File: config.mk
export PLATFORM = ihp-sg13g2
export DESIGN_NAME = bit_serializer_flat
export DESIGN_NICKNAME = d
export VERILOG_FILES = /design/src/rtl/bit_serializer_if.sv /design/src/rtl/bit_serializer.sv /design/src/flat_wrapper.sv
export SDC_FILE = /design/constraint.sdc
export NUM_CORES = 1
export LEC_CHECK = 0
export ABC_AREA = 0
export BUFFER_PORTS_ARGS = -buffer_cell sg13g2_buf_2
export CORE_MARGIN = 17
export CORE_UTILIZATION = 43
export CTS_CLUSTER_SIZE = 7
export DETAILED_ROUTE_END_ITERATION = 7
export MAX_ROUTING_LAYER = Metal4
export PLACE_DENSITY_LB_ADDON = 0.05
export SYNTH_ARGS = -nofsm -noshare
export SYNTH_HDL_FRONTEND = slang
export SYNTH_SLANG_ARGS = --single-unit
File: constraint.sdc
create_clock -name clk -period 2.75 [get_ports clk]
set_clock_uncertainty 0.2 [all_clocks]
set_input_delay 0.55 -clock clk [delete_from_list [all_inputs] [get_ports clk]]
set_output_delay 0.55 -clock clk [all_outputs]
set_load 0.02 [all_outputs]
File: src/rtl/bit_serializer_if.sv
// Load handshake and serial-output bundle for bit_serializer.
// master = word producer / serial consumer side, slave = the serializer itself.
interface bit_serializer_if #(
  parameter int unsigned WIDTH = 8
);
  logic [WIDTH-1:0] load_data;
  logic             load_valid;
  logic             load_ready;
  logic             ser_out;
  logic             ser_valid;
  logic             frame_done;

  modport master (
    output load_data,
    output load_valid,
    input  load_ready,
    input  ser_out,
    input  ser_valid,
    input  frame_done
  );

  modport slave (
    input  load_data,
    input  load_valid,
    output load_ready,
    output ser_out,
    output ser_valid,
    output frame_done
  );
endinterface

File: src/rtl/bit_serializer.sv
// Parallel-to-serial front end: accepts a WIDTH-bit word over valid/ready and
// shifts it out one bit per clock. The line idles high between frames, with an
// optional GAP of idle-high cycles after each frame. All outputs are registered.
module bit_serializer #(
  parameter int unsigned WIDTH     = 8,
  parameter bit          MSB_FIRST = 1'b1,
  parameter int unsigned GAP       = 2
) (
  input logic             clk,
  input logic             rst,
  bit_serializer_if.slave bus
);

  localparam int unsigned CntW      = $clog2(WIDTH);
  localparam logic [CntW-1:0] LastCnt   = CntW'(WIDTH - 1);
  localparam logic [CntW-1:0] PenultCnt = CntW'(WIDTH - 2);
  // Unreachable when GAP == 0; kept in range so the compare stays well-formed.
  localparam logic [3:0] GapLast = (GAP == 0) ? 4'd0 : 4'(GAP - 1);

  typedef enum logic [1:0] {StIdle, StShift, StGap} state_e;

  state_e          state_q, state_d;
  logic [WIDTH-1:0] shreg_q, shreg_d;
  logic [CntW-1:0] bit_cnt_q, bit_cnt_d;
  logic [3:0]      gap_cnt_q, gap_cnt_d;
  logic            ser_out_q, ser_out_d;
  logic            ser_valid_q, ser_valid_d;
  logic            frame_done_q, frame_done_d;
  logic            load_ready_q, load_ready_d;
  logic            accept;

  // Bit that leaves the word first, given the configured bit order.
  function automatic logic out_bit(input logic [WIDTH-1:0] w);
    return MSB_FIRST ? w[WIDTH-1] : w[0];
  endfunction

  // Shift toward the output end; vacated positions fill with 1 (idle level).
  function automatic logic [WIDTH-1:0] shift_word(input logic [WIDTH-1:0] w);
    return MSB_FIRST ? {w[WIDTH-2:0], 1'b1} : {1'b1, w[WIDTH-1:1]};
  endfunction

  assign accept = bus.load_valid & load_ready_q;

  // State and registered outputs; reset leaves the line idle high and ready.
  always_ff @(posedge clk or negedge rst) begin
    if (!rst) begin
      state_q      <= StIdle;
      shreg_q      <= '0;
      bit_cnt_q    <= '0;
      gap_cnt_q    <= '0;
      ser_out_q    <= 1'b1;
      ser_valid_q  <= 1'b0;
      frame_done_q <= 1'b0;
      load_ready_q <= 1'b1;
    end else begin
      state_q      <= state_d;
      shreg_q      <= shreg_d;
      bit_cnt_q    <= bit_cnt_d;
      gap_cnt_q    <= gap_cnt_d;
      ser_out_q    <= ser_out_d;
      ser_valid_q  <= ser_valid_d;
      frame_done_q <= frame_done_d;
      load_ready_q <= load_ready_d;
    end
  end

  // Next-state and next-output logic; outputs default to the idle-high line.
  always_comb begin
    state_d      = state_q;
    shreg_d      = shreg_q;
    bit_cnt_d    = bit_cnt_q;
    gap_cnt_d    = gap_cnt_q;
    ser_out_d    = 1'b1;
    ser_valid_d  = 1'b0;
    frame_done_d = 1'b0;
    load_ready_d = load_ready_q;

    unique case (state_q)
      StIdle: begin
        load_ready_d = 1'b1;
        if (accept) begin
          state_d      = StShift;
          ser_out_d    = out_bit(bus.load_data);
          shreg_d      = shift_word(bus.load_data);
          ser_valid_d  = 1'b1;
          bit_cnt_d    = '0;
          load_ready_d = 1'b0;
        end
      end

      StShift: begin
        if (bit_cnt_q == LastCnt) begin
          if (GAP > 0) begin
            state_d      = StGap;
            gap_cnt_d    = '0;
            load_ready_d = 1'b0;
          end else if (accept) begin
            // Back-to-back: first bit of the next word follows immediately.
            ser_out_d    = out_bit(bus.load_data);
            shreg_d      = shift_word(bus.load_data);
            ser_valid_d  = 1'b1;
            bit_cnt_d    = '0;
            load_ready_d = 1'b0;
          end else begin
            state_d      = StIdle;
            load_ready_d = 1'b1;
          end
        end else begin
          ser_out_d    = out_bit(shreg_q);
          shreg_d      = shift_word(shreg_q);
          ser_valid_d  = 1'b1;
          bit_cnt_d    = bit_cnt_q + 1'b1;
          frame_done_d = (bit_cnt_q == PenultCnt);
          // With no gap, a new word may be taken during the last-bit cycle.
          load_ready_d = (bit_cnt_q == PenultCnt) && (GAP == 0);
        end
      end

      StGap: begin
        load_ready_d = 1'b0;
        if (gap_cnt_q == GapLast) begin
          state_d      = StIdle;
          gap_cnt_d    = '0;
          load_ready_d = 1'b1;
        end else begin
          gap_cnt_d = gap_cnt_q + 1'b1;
        end
      end

      default: begin
        state_d      = StIdle;
        load_ready_d = 1'b1;
      end
    endcase
  end

  assign bus.ser_out    = ser_out_q;
  assign bus.ser_valid  = ser_valid_q;
  assign bus.frame_done = frame_done_q;
  assign bus.load_ready = load_ready_q;

endmodule
File: src/flat_wrapper.sv
// flat-port wrapper written by rule: the top's interface ports become plain ports
module bit_serializer_flat 
#(
  parameter int unsigned WIDTH     = 8,
  parameter bit          MSB_FIRST = 1'b1,
  parameter int unsigned GAP       = 2
)
  (clk, rst, bus_load_data, bus_load_valid, bus_load_ready, bus_ser_out, bus_ser_valid, bus_frame_done);
  bit_serializer_if #(.WIDTH(WIDTH)) bus_i ();
  input logic clk;
  input logic rst;
  input wire logic [$bits(bus_i.load_data)-1:0] bus_load_data;
  input wire logic [$bits(bus_i.load_valid)-1:0] bus_load_valid;
  output wire logic [$bits(bus_i.load_ready)-1:0] bus_load_ready;
  output wire logic [$bits(bus_i.ser_out)-1:0] bus_ser_out;
  output wire logic [$bits(bus_i.ser_valid)-1:0] bus_ser_valid;
  output wire logic [$bits(bus_i.frame_done)-1:0] bus_frame_done;
  assign bus_i.load_data = bus_load_data;
  assign bus_i.load_valid = bus_load_valid;
  assign bus_load_ready = bus_i.load_ready;
  assign bus_ser_out = bus_i.ser_out;
  assign bus_ser_valid = bus_i.ser_valid;
  assign bus_frame_done = bus_i.frame_done;
  bit_serializer #(.WIDTH(WIDTH), .MSB_FIRST(MSB_FIRST), .GAP(GAP)) u_core (.clk(clk), .rst(rst), .bus(bus_i));
endmodule
# Word-level counts from Yosys, hierarchy flattened
# Index checks and enable logic that the tools add are counted.
# op_classes
bitwise_logic	1
mux	24
eq_ne	9
reduce_logical	6
addsub	2
# op_table
operator	n
$mux 8	2
$pmux 8 s2	1
$mux 1	8
$mux 4	2
$pmux 4 s2	1
$eq 3x3->1 const B	2
$mux 2	3
$mux 3	2
$ne 2x1->1 const B	3
$pmux 2 s3	1
$pmux 3 s2	1
$reduce_and 3->1	2
$add 4x1->4 const B	1
$eq 4x1->1 const B	1
$pmux 1 s2	2
$reduce_bool 2->1	2
$add 3x1->3 const B	1
$pmux 1 s3	1
$eq 2x1->1 const B	1
$eq 2x2->1 const B	1
$logic_not 2->1	1
$ne 2x2->1 const B	1
$reduce_and 2->1	1
$and 1x1->1	1
# totals
in_bits	11
elab_cells	50
output_inout_bits	4
reg_bits	21

# Depth between registers and ports, before layout
# Gate-level depths: netlist of the first run.
# depth
ltp_word	3
ltp_mapped	5
mapped_depth_nobuf	4

# Worst setup path before layout of the first run
# No wires, ideal clock.
# synth_path
path_type	input-to-reg
start	input bus_load_valid
end	register u_core.shreg_q[1]
setup_ns	0.122
cell_stages	4
t_arrival_ns	1.009
setup_slack_ns	1.419
t_required_ns	2.428
n_path_buf	1
path_cell_list	nand3_1 -> nand2_2 -> buf_8 -> mux2_1
# synth_between
elab_chain_len	3
# synth_lines
item	line	rtl
start, declared	flat_wrapper.sv:13	input wire logic [$bits(bus_i.load_valid)-1:0] bus_load_valid;
$and 1x1->1	bit_serializer.sv:42	assign accept = bus.load_valid & load_ready_q;
$ne 2x1->1 (no source line)	n/a	
$reduce_and 3->1 (no source line)	n/a	
end signal, assigned	bit_serializer.sv:57	shreg_q <= shreg_d;
end, declared	bit_serializer.sv:23	logic [WIDTH-1:0] shreg_q, shreg_d;
# No other way between the ends.
# A chain may end at the register's enable or synchronous reset.

# Final worst setup path of the first run
# layout_path
start	input bus_load_valid
end	register u_core.shreg_q[7]
# Same word-level chain as after synthesis.

==> results of run 1 <==
## logic make-up (layout without fill, tap and decap cells)
group	after synthesis	after routing
AO/OA/AOI/OAI	10	10
flip-flops	21	21
buffers and inverters	6	29
AND/OR/NAND/NOR	33	33
XOR/XNOR	1	1
multiplexers	14	14
## where the power goes
group / total [uW] / switching [uW] / internal, uW
registers: 624 / 52.4 / 571
clock network: 107 / 66.8 / 39.6
logic: 302 / 131 / 171
## registers in the layout, indices dropped and copies added (netlist names)
signal / cells
u_core.bus.ser_out: 1
u_core.state_q: 2
u_core.bus.frame_done: 1
u_core.shreg_q: 8
u_core.bus.ser_valid: 1
u_core.gap_cnt_q: 4
u_core.bit_cnt_q: 3
u_core.bus.load_ready: 1
## worst max-delay path, delay by kind of cell
| kind | cells | cell delay (ns) |
|---|---|---|
| simple gates | 2 | 0.30 |
| buf+inv | 2 | 0.25 |
| mux | 1 | 0.20 |
## metal layers
metal | GRT usage | part of all wire | vias up
Metal1 | - | - | 354
Metal2 | 0.1123 | 0.53 | 281
Metal3 | 0.06521 | 0.46 | 9
Metal4 | 0 | 0.0095 | 0
Metal5 | - | 0 | -
## through the flow
stage	utilization	hold WS, ns	cell area [um2]	std cells
6_report	0.5033	0.1188	1914	108
5_1_grt	0.5033	0.1321	1914	108
4_1_cts	0.5033	0.1140	1914	108
3_5_place_dp	0.4871	0.08833	1853	100
3_3_place_gp	0.4871	0.08620	1853	100
2_1_floorplan	-	0.07035	1735	85
## cell usage in the layout, fill, tap and decap left out
cell,n
a21oi_1,3
nor2b_2,1
inv_1,7
and2_1,1
nand3_1,10
xnor2_1,1
o21ai_1,7
nand2_1,5
nor2b_1,1
and3_1,1
buf_2,19
nand2b_1,4
nand2_2,1
or2_1,2
buf_1,3
nand4_1,2
dfrbpq_1,21
mux2_1,14
nor2_1,5
## path summary, 6_finish.rpt
check | to | cells past startpoint
max | u_core.shreg_q[7]$_DFFE_PN0P_ | 5
min | u_core.shreg_q[0]$_DFFE_PN0P_ | 1
max reg2reg | u_core.shreg_q[7]$_DFFE_PN0P_ | 5
min reg2reg | u_core.shreg_q[0]$_DFFE_PN0P_ | 1
max in group asynchronous | u_core.shreg_q[4]$_DFFE_PN0P_ | 2
min in group asynchronous | u_core.bus.frame_done$_DFF_PN0_ | 1
## layout make-up
class | count | area, um2
clock buffer | 5 | 45.36
clock inverter | 3 | 16.33
fill | 225 | 1889
inverter | 4 | 21.77
multi-input combinational | 58 | 653.2
sequential | 21 | 1029
timing repair buffer | 17 | 148.8
==> impl_metrics.toml, run 1 <==
[critical_path]
slowest_stage = "nand3_1"
critPathMaxFanout = 7
crit_path_cell_trace = "buf_2 -> nand3_1 -> nand2_2 -> buf_1 -> mux2_1"
cp_data_arrival_time_ns = 1.30
startpoint = "bus_load_valid"
worst_path_largest_cell_delay_ns = 0.21
required_ns = 2.64
end_kind = "flip-flop"
critical_path_class = "in -> reg"
rrSetupSlack_ns = 1.40
start_kind = "input pin"
r2r_start = "u_core.state_q[1]$_DFFE_PN0P_"

[logic_synthesis]
syn-instance-count = 85
yosysTopAreaCell = "dfrbpq_1"
yosysWarningCount = 1
synth_comb_area_leader = "simple AND/OR/NAND/NOR gates"
synth_compound_area_frac = 0.05230
synthesis.nets = 96
ys_ff_latch = 21
seq_area_frac_synth = 0.5931
ys_types = 19
synthSimpleGateAreaFrac = 0.1695
synth.avg_cell_area_um2 = 20.41
synth-xor-area-share = 0.008368
syn-cell-area_mm2 = 0.001735
synth_ff_type = "dfrbpq_1"
ys_top_cells_by_count = "21 x dfrbpq_1, 14 x mux2_1, 10 x nand3_1, 7 x o21ai_1"
synth_top_area_frac = 0.5931
synth.area.top_cells = "dfrbpq_1 59%, mux2_1 15%, nand3_1 5.2%"
yosysMostFrequentCell = "dfrbpq_1"
synth_mux_area_frac = 0.1464

[timing]
fin_crit_sh = 0.5146
final.setup.worst_slack_ns = 1.335
worstMarginPinSlew_ns = 0.3037
setup_viol = 0
maxSlewHeadroom = 0.8789
max_freq_mhz = 706.6
slew_violations = 0
drv_fanout = 0
setup_tns_ns = 0
min_period_ns = 1.415
rsz0062_at_grt = "false"
hold_violations = 0

[route]
postRouteAntennaNets = 0
finalWirelength_um = 2531
routed_via_density = 5.963
firstDrtPassIters = 4
drtIter0Drc = 21
metal3_length_um = 1157
wl_metal2_um = 1349
wl_metal4_um = 24
via_count = 644
drc_errors = 0
wire_per_inst_um = 23.44

[clock_network]
clockRootBuffer = "buf_2"
cts_resized = 0
cts_buffers = 5
htreeDepth = 2
clock_sinks = 21
clk_latency_ns = 0.20
cts_post_setup_buffers_inserted = 0
cts_hold_buf = 0
clock_path_buffers = 2
clk_pin_slew_ns = 0.06
cts_tree = "done"

[floorplan]
initial_core_util = 0.4561
die-area_mm2 = 0.009508
rows = 16
io_pins = 15
die_w_um = 97.51
die_h_um = 97.51
coreArea_mm2 = 0.003803
nWellTaps = 0

[global_routing]
grt_remaining_overflow = 0
grt_pass1_wl_um = 4017
grt_max_degree = 9
first_global_vias = 651
grt_usage = 0.05980
antenna_found_initial = 0

[final_layout]
drive_gt1_frac = 0.1944
layout.nets = 118
area_growth_pct = 10.36
diodes = 0

[place]
gp_congestion = 0.5587
place_ws_ns = 1.117
numPortBuffers = 14
hpwl_um = 1774

[outcome]
status = "complete, no violations"

[pwr]
finalPower_uw = 1032
p_leak_uw = 0.1257
vdd_drop_max_v = 0.002826
powerDensity_mw_per_mm2 = 539.2

[run]
max_cap_violations = 0

[min_path]
hp-class = "reg -> reg"
hold_start = "u_core.shreg_q[0]$_DFFE_PN0P_"
(Power assumes the default switching activity.)
==> run 2, diff against run 1 <==
--- a/config.mk
+++ b/config.mk
@@ -5,7 +5,7 @@
 export SDC_FILE = /design/constraint.sdc
 export NUM_CORES = 1
 export LEC_CHECK = 0
-export ABC_AREA = 0
+export ABC_AREA = 1
 export BUFFER_PORTS_ARGS = -buffer_cell sg13g2_buf_2
 export CORE_MARGIN = 17
 export CORE_UTILIZATION = 43
==> constraint.sdc (replaced) <==
create_clock -name clk -period 1.2 [get_ports clk]
set_clock_uncertainty 0.2 [all_clocks]
set_input_delay 0.24 -clock clk [delete_from_list [all_inputs] [get_ports clk]]
set_output_delay 0.24 -clock clk [all_outputs]
set_load 0.02 [all_outputs]
==> run 2 against run 1 <==
  * Flip-flop and latch count unchanged
  * Sequential share of layout area shrank 4.8 points
  * Synthesized area increased by 8.9%
  * Utilization down 0.57 points
==> impl_metrics.toml, run 2 <==
[logic_synthesis]
syn-cell-area_mm2 = 0.001889
synth_mux_area_frac = 0
synth_ff_type = "dfrbpq_1"
seq_area_frac_synth = 0.5447
yosysTopAreaCell = "dfrbpq_1"
synth_comb_area_leader = "simple AND/OR/NAND/NOR gates"
synth_top_area_frac = 0.5447
synth_compound_area_frac = 0.05764
synth.avg_cell_area_um2 = 14.99
synth-xor-area-share = 0.007685
yosysMostFrequentCell = "nand2_1"
ys_top_cells_by_count = "40 x nand2_1, 21 x dfrbpq_1, 18 x nand3_1, 13 x inv_1, 11 x o21ai_1"
ys_types = 17
ys_ff_latch = 21
yosysWarningCount = 1
synth.area.top_cells = "dfrbpq_1 54%, nand2_1 15%, nand3_1 8.6%"
synthesis.nets = 137
syn-instance-count = 126
synthSimpleGateAreaFrac = 0.3199

[route]
postRouteAntennaNets = 0
drtIter0Drc = 59
firstDrtPassIters = 3
wire_per_inst_um = 17.90
finalWirelength_um = 2703
drc_errors = 0
routed_via_density = 5.384
via_count = 813

[clock_network]
cts_buffers = 5
clk_pin_slew_ns = 0.06
cts_resized = 0
htreeDepth = 2
cts_post_setup_buffers_inserted = 0
clockRootBuffer = "buf_2"
clock_path_buffers = 2
cts_tree = "done"
clk_latency_ns = 0.20
cts_hold_buf = 0
clock_sinks = 21

[pwr]
p_clk_frac = 0.097
p_leak_uw = 0.1394
p_sw_uw = 747.1
vdd_drop_max_v = 0.01019
powerDensity_mw_per_mm2 = 1197
seqPwrFrac = 0.585
internal_power_uw = 1769
switching_share = 0.2969
p_comb_frac = 0.319

[timing]
drv_fanout = 0
rsz0062_at_grt = "false"
worstMarginPinSlew_ns = 0.1365
max_freq_mhz = 926.1
min_period_ns = 1.080
setup_viol = 0
hold_violations = 0
slew_violations = 0
fin_crit_sh = 0.8998
maxSlewHeadroom = 0.9455
setup_tns_ns = 0

[place]
gp_congestion = 0.5699
dp_cells = 143
numPortBuffers = 14
hpwl_um = 2063

[final_layout]
largest_register_ffs = 8
drive_gt1_frac = 0.2252
layout_common_cells = "40 x nand2_1, 24 x buf_2, 21 x dfrbpq_1, 18 x nand3_1, 16 x inv_1"
area_growth_pct = 11.34
final_common_cell = "nand2_1"
reg_top3 = "u_core.shreg_q (8), u_core.gap_cnt_q (4), u_core.bit_cnt_q (3)"
final_cells = 151
layout.nets = 161
diodes = 0
top_register = "u_core.shreg_q"

[floorplan]
nWellTaps = 0
die_w_um = 100.3
io_pins = 15
coreArea_mm2 = 0.004226
die_h_um = 100.3
rows = 17
initial_core_util = 0.4470
die-area_mm2 = 0.01006

[min_path]
hold_start = "bus_load_data[7]"
hold_path_depth = 3
hold_end = "u_core.bus.ser_out$_DFF_PN1_"
hp-class = "in -> reg"

[critical_path]
rr_endpoint = "u_core.bus.ser_out$_DFF_PN1_"
rrSetupSlack_ns = 0.12
cp_data_arrival_time_ns = 0.94
r2r_start = "u_core.state_q[0]$_DFFE_PN0P_"
critical_path_class = "reg -> reg"
end_kind = "flip-flop"
start_kind = "flip-flop"
required_ns = 1.06
critPathMaxFanout = 8
reg2reg_depth = 5

[run]
max_cap_violations = 0

[global_routing]
grt_usage = 0.05751
grt_max_degree = 9
grt_remaining_overflow = 0
grt_pass1_wl_um = 4449
first_global_vias = 800
antenna_found_initial = 0

[outcome]
status = "complete, no violations"
## run 2: final cells by class
type | instances | area [um2]
Timing Repair Buffer | 20 | 196.0
Clock inverter | 3 | 16.33
Inverter | 15 | 88.91
Fill cell | 265 | 2123
Multi-Input combinational cell | 87 | 727.6
Sequential cell | 21 | 1029
Clock buffer | 5 | 45.36
## run 2: critical path, cell delays in order, from the launching register on
cell and delay (ns):
dfrbpq_1 0.26, inv_2 0.05, nor2_2 0.10, nand2_2 0.12, buf_2 0.14, o21ai_1 0.08
## run 2: cell families after synthesis
logic type             Yosys count
AND/OR/NAND/NOR                 74
flip-flops                      21
buffers and inverters           18
AO/OA/AOI/OAI                   12
XOR/XNOR                         1
## run 2: how the worst max path moves through the flow
| stage | startpoint | end | slack, ns |
|---|---|---|---|
| after floorplan | u_core.state_q[0]$_DFFE_PN0P_ | u_core.shreg_q[1]$_DFFE_PN0P_ | 0.27 |
| after global placement | bus_load_valid | u_core.shreg_q[2]$_DFFE_PN0P_ | 0.12 |
| after detailed placement | bus_load_valid | u_core.shreg_q[1]$_DFFE_PN0P_ | 0.1 |
| after CTS | u_core.state_q[0]$_DFFE_PN0P_ | u_core.bus.ser_out$_DFF_PN1_ | 0.11 |
| after global routing | u_core.state_q[0]$_DFFE_PN0P_ | u_core.bus.ser_out$_DFF_PN1_ | 0.04 |
| final | u_core.state_q[0]$_DFFE_PN0P_ | u_core.bus.ser_out$_DFF_PN1_ | 0.12 |
## run 2: per-stage QoR
| step | worst slack, ns | util | area [um2] | hold WS (ns) | power (uW) |
|---|---|---|---|---|---|
| 5_1_grt | 0.03740 | 0.4976 | 2103 | 0.04519 | 2684 |
| 3_3_place_gp | 0.1153 | 0.4830 | 2041 | 0.07923 | 2291 |
| 2_1_floorplan | 0.2750 | - | 1889 | 0.05812 | 2062 |
| 3_5_place_dp | 0.09582 | 0.4830 | 2041 | 0.07363 | 2306 |
| 4_1_cts | 0.1100 | 0.4976 | 2103 | 0.03604 | 2542 |
| 6_report | 0.1203 | 0.4976 | 2103 | 0.04256 | 2517 |
## run 2: power groups by stage
stage               Combinational [uW]  Clock, uW  Sequential, uW
floorplan                          586          0            1480
CTS                                814        254            1470
detailed placement                 814          0            1490
finish                             802        243            1470
global placement                   803          0            1490
global route                       911        277            1500
## run 2: routing by layer
metal,global-route usage,vias to the layer above,wire [um]
Metal1,-,461,-
Metal2,0.1023,346,1445
Metal3,0.06712,6,1229
Metal4,0,0,28
Metal5,-,-,0
==> run 3, diff against run 2 <==
--- a/config.mk
+++ b/config.mk
@@ -11,6 +11,7 @@
 export CORE_UTILIZATION = 43
 export CTS_CLUSTER_SIZE = 7
 export DETAILED_ROUTE_END_ITERATION = 7
+export GPL_TIMING_DRIVEN = 0
 export MAX_ROUTING_LAYER = Metal4
 export PLACE_DENSITY_LB_ADDON = 0.05
 export SYNTH_ARGS = -nofsm -noshare
==> run 3 against run 2 <==
  * Sequential share of layout area is 0.57 points lower
  * Fmax decreased by 4.8%
  * Non-clock buffer count rose by 4
  * Global-route usage increased by 0.66 points
  * Cell count grew 2.6%
  * Via count decreased by 0.37%
  * Sequential power about the same
  * First-iteration DRC count down 59%
  * Register-to-register slack got worse by 0.05 ns
  * Total power increased by 2.1%
  * Clock power down 2%
  * Wire length is 8.8% higher
  * Critical path type unchanged
==> impl_metrics.toml, run 3 (synthesis results as in run 2) <==
[final_layout]
largest_register_ffs = 8
top_register = "u_core.shreg_q"
layout.nets = 165
final_common_cell = "nand2_1"
reg_top3 = "u_core.shreg_q (8), u_core.gap_cnt_q (4), u_core.bit_cnt_q (3)"
area_growth_pct = 13.45
drive_gt1_frac = 0.2516
diodes = 0
post-route-util = 0.5071
layout_common_cells = "40 x nand2_1, 23 x buf_2, 18 x nand3_1, 17 x dfrbpq_1, 16 x inv_1"

[floorplan]
die_w_um = 100.3
nWellTaps = 0
die-area_mm2 = 0.01006
coreArea_mm2 = 0.004226
initial_core_util = 0.4470
io_pins = 15
die_h_um = 100.3
rows = 17

[place]
hpwl_um = 2215
gp_congestion = 0.5696
numPortBuffers = 14

[route]
drc_errors = 0
via_count = 810
postRouteAntennaNets = 0
routed_via_density = 5.226
wire_per_inst_um = 18.97
finalWirelength_um = 2941
drtIter0Drc = 24
firstDrtPassIters = 4

[timing]
min_period_ns = 1.134
rsz0062_at_grt = "false"
fin_crit_sh = 0.9453
maxSlewHeadroom = 0.9081
hold_violations = 0
setup_viol = 0
setup_tns_ns = 0
worstMarginPinSlew_ns = 0.2304
max_freq_mhz = 881.6
drv_fanout = 0
slew_violations = 0

[clock_network]
htreeDepth = 2
clk_pin_slew_ns = 0.06
clock_path_buffers = 2
cts_tree = "done"
clock_sinks = 21
clk_latency_ns = 0.19
clockRootBuffer = "buf_2"
cts_buffers = 5

[pwr]
p_leak_uw = 0.1368
powerDensity_mw_per_mm2 = 1199
vdd_drop_max_v = 0.008402

[critical_path]
critPathMaxFanout = 8
start_kind = "flip-flop"
end_kind = "flip-flop"
critical_path_class = "reg -> reg"
worst_path_largest_cell_delay_ns = 0.23
startpoint = "u_core.state_q[1]$_DFFE_PN0P_"
required_ns = 1.08
path_buf_inv = 3
r2r_start = "u_core.state_q[1]$_DFFE_PN0P_"
cp_top_family = "buffers and inverters"
crit_path_cell_trace = "inv_4 -> nand2_2 -> buf_4 -> buf_2 -> o21ai_1 -> nand2_1 -> nand2_1"
crit_top_cell = "nand2_1"
cp_data_arrival_time_ns = 1.01
slowest_stage = "dfrbpq_1"

[outcome]
status = "complete, no violations"

[global_routing]
antenna_found_initial = 0
grt_remaining_overflow = 0
grt_pass1_wl_um = 4824
grt_usage = 0.06414
first_global_vias = 843
grt_max_degree = 9

[min_path]
hold_start = "bus_load_data[7]"
hp-class = "in -> reg"

[run]
max_cap_violations = 0
## run 3: timing repair
action / CTS / global route
setup buffers: 0 / 0
cloned: 0 / 0
endpoints found under the hold margin: 0 / 0
hold buffers: 0 / 0
gates resized for setup: 2 / 6
setup endpoints to repair: 4 / 11
## run 3: metrics by stage
| step | total power, uW | setup slack (ns) | area, um2 | instances | hold WS (ns) |
|---|---|---|---|---|---|
| global route | 2747 | 0.001211 | 2143 | 155 | 0.02412 |
| CTS | 2573 | 0.02837 | 2132 | 155 | 0.03008 |
| finish | 2569 | 0.06567 | 2143 | 155 | 0.03784 |
| detailed placement | 2324 | -0.01454 | 2067 | 147 | 0.07021 |
| floorplan | 2062 | 0.2750 | 1889 | 126 | 0.05812 |
| global placement | 2266 | 0.1447 | 2016 | 140 | 0.06926 |
## run 3: final timing paths
path	slack [ns]	endpoint	depth (start not counted)
min in group asynchronous	0.21	u_core.shreg_q[4]$_DFFE_PN0P_	2
min reg2reg	0.09	u_core.bus.ser_out$_DFF_PN1_	1
max in group asynchronous	0.29	u_core.bus.frame_done$_DFF_PN0_	3
min	0.04	u_core.bus.ser_out$_DFF_PN1_	3
max	0.07	u_core.shreg_q[2]$_DFFE_PN0P_	7
max reg2reg	0.07	u_core.shreg_q[2]$_DFFE_PN0P_	7
## run 3: area by class of cell
class                           count  area [um2]
Inverter                           15       88.91
Clock inverter                      3       16.33
Timing Repair Buffer               21       185.1
Clock buffer                        5       45.36
Multi-Input combinational cell     87       727.6
Buffer                              3       43.55
Fill cell                         265        2083
Sequential cell                    21        1036
## run 3: power by group
group	total, uW	switching [uW]	internal (uW)
registers	1490	131	1360
logic	843	494	350
clock network	239	148	90.7
## run 3: metal layers
metal   GRT usage  share of wire  wire (um)  vias to the layer above
Metal2     0.1168           0.55       1621                      336
Metal3    0.07278           0.44       1293                        6
Metal5          -              0          0                        -
Metal1          -              -          -                      468
Metal4          0         0.0088         26                        0
## run 3: worst register-to-register path, delay by kind of cell (launching register included)
family                 cells  stage delay (ns)
AO/OA/AOI/OAI              1             0.10
buffers and inverters      3             0.27
flip-flops                 1             0.23
AND/OR/NAND/NOR            3             0.21
